==> src/rtl/mine_pkg.sv <==
// rtl/mine_pkg.sv - shared board constants, placer state type and LFSR step helper
package mine_pkg;

  localparam int                NUM_CELLS = 25;
  localparam int                CELL_W    = 5;
  localparam logic [CELL_W-1:0] NO_SAFE   = 5'd31;

  localparam int                LFSR_W    = 8;
  // Taps l[7], l[5], l[4], l[3]: x^8 + x^6 + x^5 + x^4 + 1
  localparam logic [LFSR_W-1:0] LFSR_TAPS = 8'hB8;

  typedef enum logic [1:0] {
    IDLE,
    CLEAR,
    DRAW,
    DONE
  } placer_state_e;

  // One Fibonacci step: shift left, feedback is the parity of the tapped bits
  function automatic logic [LFSR_W-1:0] lfsr_step(input logic [LFSR_W-1:0] l);
    return {l[LFSR_W-2:0], ^(l & LFSR_TAPS)};
  endfunction

endpackage

==> src/rtl/mine_placer_lfsr8.sv <==
// rtl/mine_placer_lfsr8.sv - free-running 8-bit Fibonacci LFSR, no enable
module lfsr8
  import mine_pkg::*;
#(
  parameter logic [LFSR_W-1:0] SEED = 8'hA5
) (
  input  logic              clk_i,
  input  logic              restart_i,
  output logic [LFSR_W-1:0] state_o
);

  // An all-zero state would lock the register, so a zero seed becomes 1
  localparam logic [LFSR_W-1:0] SEED_EFF = (SEED == '0) ? 8'h01 : SEED;

  logic [LFSR_W-1:0] state_q;
  logic [LFSR_W-1:0] state_d;

  // Next value is always one step ahead; there is deliberately no hold
  always_comb begin
    state_d = lfsr_step(state_q);
  end

  // Advance on every falling edge, reload the seed on restart
  always_ff @(negedge clk_i) begin
    if (restart_i) begin
      state_q <= SEED_EFF;
    end else begin
      state_q <= state_d;
    end
  end

  assign state_o = state_q;

endmodule

==> src/rtl/mine_placer.sv <==
// rtl/mine_placer.sv - random placement of NUM_MINES distinct mines on the 5x5 board
module mine_placer
  import mine_pkg::*;
#(
  parameter int              NUM_MINES = 5,
  parameter logic [LFSR_W-1:0] SEED    = 8'hA5
) (
  input  logic                 clka,
  input  logic                 restart,
  input  logic                 start,
  input  logic [CELL_W-1:0]    safe_cell,
  output logic [NUM_CELLS-1:0] mines,
  output logic [CELL_W-1:0]    mine_count,
  output logic                 busy,
  output logic                 place_done
);

  if (NUM_MINES < 1 || NUM_MINES > NUM_CELLS - 1) begin : g_bad_num_mines
    $error("mine_placer: NUM_MINES must be in 1..24");
  end

  localparam logic [CELL_W-1:0] MINES_TGT = CELL_W'(NUM_MINES);
  localparam logic [CELL_W-1:0] CELLS_LIM = CELL_W'(NUM_CELLS);

  logic [LFSR_W-1:0]    lfsr_w;
  logic [CELL_W-1:0]    cand;
  logic [31:0]          mines_ext;
  logic                 accept;

  placer_state_e        state_q, state_d;
  logic [NUM_CELLS-1:0] mines_q, mines_d;
  logic [CELL_W-1:0]    count_q, count_d;
  logic [CELL_W-1:0]    safe_q, safe_d;
  logic                 busy_q, done_q;

  lfsr8 #(
    .SEED (SEED)
  ) u_lfsr (
    .clk_i     (clka),
    .restart_i (restart),
    .state_o   (lfsr_w)
  );

  // Candidate acceptance plus FSM next-state; safe_q of 25..31 never matches a legal cell
  always_comb begin
    state_d   = state_q;
    mines_d   = mines_q;
    count_d   = count_q;
    safe_d    = safe_q;
    cand      = lfsr_w[CELL_W-1:0];
    mines_ext = {{(32 - NUM_CELLS){1'b0}}, mines_q};
    accept    = 1'b0;

    case (state_q)
      IDLE, DONE: begin
        if (start) begin
          state_d = CLEAR;
          mines_d = '0;
          count_d = '0;
          safe_d  = safe_cell;
        end
      end
      CLEAR: begin
        mines_d = '0;
        count_d = '0;
        safe_d  = safe_cell;
        state_d = DRAW;
      end
      DRAW: begin
        accept = (cand < CELLS_LIM) && (cand != safe_q) && !mines_ext[cand];
        if (accept) begin
          mines_d = mines_q | (NUM_CELLS'(1) << cand);
          count_d = count_q + 5'd1;
          if (count_q + 5'd1 == MINES_TGT) begin
            state_d = DONE;
          end
        end
      end
      default: state_d = IDLE;
    endcase
  end

  // State, mask, counter and status flags; restart discards any partial mask
  always_ff @(negedge clka) begin
    if (restart) begin
      state_q <= IDLE;
      mines_q <= '0;
      count_q <= '0;
      safe_q  <= NO_SAFE;
      busy_q  <= 1'b0;
      done_q  <= 1'b0;
    end else begin
      state_q <= state_d;
      mines_q <= mines_d;
      count_q <= count_d;
      safe_q  <= safe_d;
      busy_q  <= (state_d == CLEAR) || (state_d == DRAW);
      done_q  <= (state_d == DONE);
    end
  end

  assign mines      = mines_q;
  assign mine_count = count_q;
  assign busy       = busy_q;
  assign place_done = done_q;

endmodule

==> config.mk <==
export PLATFORM = asap7
export DESIGN_NAME = mine_placer
export DESIGN_NICKNAME = d
export VERILOG_FILES = /design/src/rtl/mine_pkg.sv /design/src/rtl/mine_placer_lfsr8.sv /design/src/rtl/mine_placer.sv
export SDC_FILE = /design/constraint.sdc
export NUM_CORES = 1
export LEC_CHECK = 0
export BUFFER_PORTS_ARGS = -buffer_cell BUFx2_ASAP7_75t_R
export CORE_MARGIN = 1.2
export CORE_UTILIZATION = 51
export CORNER = BC
export DETAILED_ROUTE_END_ITERATION = 6
export PLACE_DENSITY = 0.82
export SETUP_SLACK_MARGIN = 2.0
export SYNTH_ARGS = -nofsm -noshare
export SYNTH_HDL_FRONTEND = slang
export SYNTH_SLANG_ARGS = --single-unit
==> constraint.sdc <==
# times in ps, capacitances in fF
create_clock -name clka -period 272 [get_ports clka]
set_clock_uncertainty 10 [all_clocks]
set_input_delay 0 -clock clka [delete_from_list [all_inputs] [get_ports clka]]
set_output_delay 0 -clock clka [all_outputs]
set_load 2 [all_outputs]
==> results_dict.tcl, run 1 <==
set metrics [dict create \
    status "completed" \
    synth-async-reset-ratio_pct 0 \
    first_pass_iters 4 \
    seq_area_frac_synth_pct 36.7 \
    final_antenna_net_count 0 \
    coreArea_um2 71.0 \
    grt_pass1_vias 2550 \
    area_delta_synth_final_pct 19.0 \
    n_antenna_cell 0 \
    hold_buffers 0 \
    yosysMostFrequentCell "DFFLQNx1" \
    critPathLaunchType "register" \
    htreeDepth 2 \
    synth_comb_area_leader "compound AO/OA/AOI/OAI gates" \
    synth-simple-area-share_pct 23.7 \
    final_hold_viol_count 0 \
    path_clk_slew_ps 27 \
    p_clk_share_pct 25.3 \
    post-dp-hpwl_um 522 \
    die_w_um 11.0 \
    gp_congestion 0.574 \
    synth_compound_area_share_pct 24.5 \
    switching_share_pct 31.1 \
    clock-sinks 47 \
    setup_ws_ps 5.56 \
    die-area_um2 120 \
    grtUsageTotal_pct 7.07 \
    drc 0 \
    cts_buffer_depth 2 \
    slew_viol_final 0 \
    fillers 368 \
    final_nets 362 \
    syn_area_um2 37.4 \
    ir_drop_v 0.00381 \
    grt_overflow 0 \
    route.m4.wl_um 67 \
    postPlaceCellArea_um2 42.1 \
    synth_area_leaders "DFFLQNx1 (37%), OAI22x1 (9.8%), NAND2x1 (6.1%)" \
    cp-end-kind "output port" \
    synth_ff_type "DFFLQNx1" \
    path_class "register to output port" \
    maxCapViolCount 0 \
    cts-root-buf "BUFx2" \
    die_h_um 11.0 \
    p_leak_nw 29.1 \
    syn_nets 294 \
    rows 31 \
    synthDominantCellAreaShare_pct 36.7 \
    worstPathRequired_ps 262 \
    ys_ff_latch 47 \
    min_path_type "register to register" \
    tritoncts "built" \
    synth_xor_area_share_pct 3.43 \
    utilization_pct 62.6 \
    ys_types 35 \
    cp_max_fo 2 \
    p_sw_mw 0.182 \
    grt_pass1_wl_um 1140 \
    routed_wl_um 696 \
    numCtsBuffers 5 \
    m2_length_um 256 \
    via_count 2710 \
    setup_viol 0 \
    wl_per_cell_um 1.67 \
    drive_gt1_share_pct 40.0 \
    fin_area_um2 44.5 \
    synth_common_cells "DFFLQNx1 (47), INVx1 (45), NAND2x1 (26), OAI22x1 (25), OR3x1 (20)" \
    pwr-share-seq_pct 48.1 \
    m3_length_um 351 \
    synthAdderAreaFrac_pct 0.351 \
    arrival_ps 256 \
    tightest_slew_ps 65.3 \
    comb_power_share_pct 26.6 \
    intPower_mw 0.402 \
    synth_top_cell_by_area "DFFLQNx1" \
    grt_max_degree 28 \
    synth_cells 286 \
    powerDensity_mw_per_mm2 13100 \
    drtIter0Drc 49 \
    io_buffers 39 \
    rsz0062_at_grt "yes" \
    yosysWarningCount 1 \
    max_slew_margin_pct 79.6 \
    boundaryPins 40 \
    pre_cts_ws_ps -2.38 \
    fin_setup_tns_ps 0 \
    initial_core_util_pct 52.7 \
    totalPowerFinal_mw 0.584 \
    clock_latency_ps 41 \
    viasPerCell 6.50 \
    avgSynthCellArea_um2 0.131 \
]
## cell type report
| cell class | instances | area, µm² | area share [%] |
|---|---|---|---|
| Clock buffer | 7 | 0.714 | 1.61 |
| Sequential cell | 47 | 13.7 | 30.8 |
| Clock inverter | 1 | 0.0729 | 0.164 |
| Timing Repair Buffer | 81 | 6.63 | 14.9 |
| Tap cell | 62 | 1.81 | 4.07 |
| Multi-Input combinational cell | 173 | 19.4 | 43.8 |
| Inverter | 46 | 2.07 | 4.66 |
## kinds of logic (layout without fill, tap and decap cells)
kind of cell               count (synthesis)  in the layout
xor gates and xnor gates                   8              8
and+or+nand+nor                           97             97
buffers and inverters                     66            135
DFF                                       47             47
AOI/OAI and AO/OA                         67             67
adders and majority gates                  1              1
## cell usage in the layout (no fill, tap or decap), types with 8 or more instances in the layout
| cell type | count |
|---|---|
| DFFLQNx1 | 47 |
| BUFx2 | 44 |
| INVx1 | 43 |
| BUFx3 | 40 |
| NAND2x1 | 26 |
| OAI22x1 | 25 |
| OR3x1 | 19 |
| AO21x1 | 13 |
| NOR2x1 | 11 |
| AND2x2 | 10 |
| OA211x2 | 9 |
| OR4x1 | 8 |
## what timing repair did
item	4_1_cts	5_1_grt
endpoints found under the setup margin	4	14
gates resized for setup	0	3
setup buffers	4	13
## routing by layer
layer / GRT usage (%) / part of all wire, % / vias up
M7: 0 / 0 / -
M6: 0 / 0 / 0
M5: 1.92 / 3.2 / 0
M4: 2.02 / 9.6 / 28
M3: 14.9 / 50 / 173
M2: 15.3 / 37 / 1401
M1: - / - / 1108
## registers in the layout, indices dropped and copies added, names as in the netlist
name and count:
place_done 1, state_q 2, safe_q 5, u_lfsr.state_o 8, mines 25, busy 1
mine_count 5
## power groups by stage
stage,Sequential (mW),Clock (mW),Combinational [mW]
after floorplan,0.284,0,0.142
after global placement,0.290,0,0.153
after detailed placement,0.290,0,0.154
after CTS,0.281,0.150,0.155
after global routing,0.282,0.157,0.161
final,0.281,0.148,0.155
## final timing paths
kind                          start  cells past startpoint  slack, ps                 to
setup / recovery           mines[1]                      2          6           mines[1]
hold / removal    u_lfsr.state_o[6]                      1         27  u_lfsr.state_o[7]
setup reg to reg  u_lfsr.state_o[1]                      9         13           mines[5]
hold reg to reg   u_lfsr.state_o[6]                      1         27  u_lfsr.state_o[7]
## stage by stage
step	hold WS, ps	instances
floorplan	28.7	286
global placement	29.2	392
detailed placement	30.2	392
CTS	27.2	404
global route	29.0	417
finish	26.6	417
## worst max-delay path, cell delays in order, from the launching register on
cell and delay (ps):
DFFLQNx1 47, INVx1 14, BUFx2 18
(Power assumes the default switching activity.)
==> inputs of run 2 (changes only) <==
Settings changed: CORE_ASPECT_RATIO from default to 1.1, PLACE_DENSITY 0.82 to default, PLACE_DENSITY_LB_ADDON from default to 0.3.
==> run 2 against run 1 <==
Combinational power about the same. Power down 0.50%. Via count down 0.85%. Highest routed layer unchanged. Largest cell class unchanged. Critical endpoint is now mines[17]. Sequential power about the same.
==> results_dict.tcl, run 2 (synthesis results as in run 1) <==
set metrics [dict create \
    status "completed" \
    final_hold_viol_count 0 \
    drc 0 \
    finalCritPeriodShare_pct 97.6 \
    setup_viol 0 \
    fmax_mhz 3770 \
    final_nets 360 \
    die_h_um 11.4 \
    rsz0062_at_grt "yes" \
    clock-sinks 47 \
    min_to "u_lfsr.state_o[7]" \
    grt_util_m2_pct 15.8 \
    totalPowerFinal_mw 0.581 \
    largest_reg_flops 25 \
    fillers 390 \
    rows 32 \
    first_pass_iters 4 \
    ff_latch_area_um2 13.7 \
    path_clk_slew_ps 28 \
    routed_wl_um 691 \
    n_antenna_cell 0 \
    holdCritStartpoint "u_lfsr.state_o[6]" \
    grtUsagem3_pct 13.8 \
    post-dp-hpwl_um 522 \
    path_class "register to output port" \
    coreArea_um2 70.0 \
    worst-path-buf-inv 2 \
    critPathLaunchType "register" \
    io_buffers 39 \
    m4_usage_pct 2.35 \
    multi_input_area_um2 19.4 \
    crit_path_top_delay_cell "DFFLQNx1" \
    r2r_slack_ps 7 \
    crit_family "flip-flops" \
    drtIter0Drc 61 \
    fin_hold_ws_ps 28.2 \
    cp-end-kind "output port" \
    m3_length_um 338 \
    worstPathRequired_ps 262 \
    htreeDepth 2 \
    m2_length_um 265 \
    clock_latency_ps 42 \
    final_antenna_net_count 0 \
    finalCriticalPeriod_ps 265 \
    die-area_um2 120 \
    r2r-end "mines[24]" \
    setup_ws_ps 6.64 \
    cp_max_fo 3 \
    boundaryPins 40 \
    critical_path.cell_chain "INVx1 -> BUFx2" \
    top_usage_layer "M2" \
    r2r-start "u_lfsr.state_o[0]" \
    grt_max_degree 27 \
    die_w_um 10.6 \
    final_common_cell "DFFLQNx1" \
    crit_path_max_incr_delay_ps 52 \
    tightest_slew_ps 79.2 \
    grt_pass1_wl_um 1100 \
    cts-root-buf "BUFx2" \
    wl_per_cell_um 1.66 \
    whs_path_depth 1 \
    initial_core_util_pct 53.4 \
    numCtsBuffers 5 \
    rr_worst_depth 8 \
    powerDensity_mw_per_mm2 13100 \
    tritoncts "built" \
    grtUsageTotal_pct 7.04 \
    slew_viol_final 0 \
    gp_congestion 0.580 \
    arrival_ps 255 \
    viasPerCell 6.44 \
    cts_buffer_depth 2 \
    area_delta_synth_final_pct 18.5 \
    grt_pass1_vias 2453 \
    via_count 2687 \
    drive_gt1_share_pct 39.9 \
    layout_common_cells "DFFLQNx1 (47), BUFx2 (44), INVx1 (41)" \
    p_leak_nw 28.6 \
    max_slew_margin_pct 75.3 \
    route.m4.wl_um 60 \
    utilization_pct 63.3 \
    grt_overflow 0 \
    min_path_type "register to register" \
    maxCapViolCount 0 \
    pre_cts_ws_ps -1.41 \
    ir_drop_v 0.00321 \
]
-- run 2: changes by cell type in the layout (fill, tap and decap cells not counted), sizes merged --
cell,delta
BUF,-2
-- run 2: final cells by class --
| class | instances | area share (%) |
|---|---|---|
| clock inverter | 1 | 0.165 |
| clock buffer | 7 | 1.61 |
| multi-input combinational | 173 | 43.9 |
| timing repair buffer | 79 | 14.5 |
| sequential | 47 | 30.9 |
| tap | 64 | 4.21 |
| inverter | 46 | 4.74 |
-- run 2: through the flow --
stage / cell area, µm² / instances / TNS [ps]
2_1_floorplan: 37.4 / 286 / -14.3
3_3_place_gp: 42.1 / 394 / 0
3_5_place_dp: 42.1 / 394 / -2.02
4_1_cts: 43.3 / 406 / 0
5_1_grt: 44.3 / 417 / 0
6_report: 44.3 / 417 / 0
-- run 2: where the power goes --
part	switching [mW]	internal (mW)
logic	0.0831	0.0709
clock network	0.0850	0.0610
registers	0.0119	0.269
total	0.180	0.401
-- run 2: worst register-to-register path: stages (launching register included) --
cell	delay [ps]
DFFLQNx1	40
BUFx3	28
INVx3	19
OA211x2	31
OR3x1	21
AO21x2	22
OR2x6	22
OR3x1	49
OAI22x1	23
-- run 2: what timing repair did --
item	4_1_cts	5_1_grt
gates resized for setup	0	4
setup buffers	4	11
pin swaps	0	0
endpoints found under the setup margin	4	11
hold buffers	0	0
-- run 2: layer usage --
layer | vias to the layer above | share of wire [%]
M7 | - | 0
M6 | 0 | 0
M5 | 0 | 3.8
M4 | 27 | 8.7
M3 | 143 | 49
M2 | 1413 | 38
M1 | 1104 | -
-- run 2: how the worst max path moves through the flow --
| stage | start | end | slack (ps) | depth (start not counted) |
|---|---|---|---|---|
| after global routing | mine_count[2] | mine_count[2] | 2 | 2 |
| after detailed placement | start | mines[8] | -1 | 7 |
| after floorplan | start | mines[23] | -0.8 | 6 |
| after CTS | mines[1] | mines[1] | 2 | 2 |
| after global placement | start | mines[8] | 0.5 | 7 |
| final | mines[17] | mines[17] | 7 | 2 |
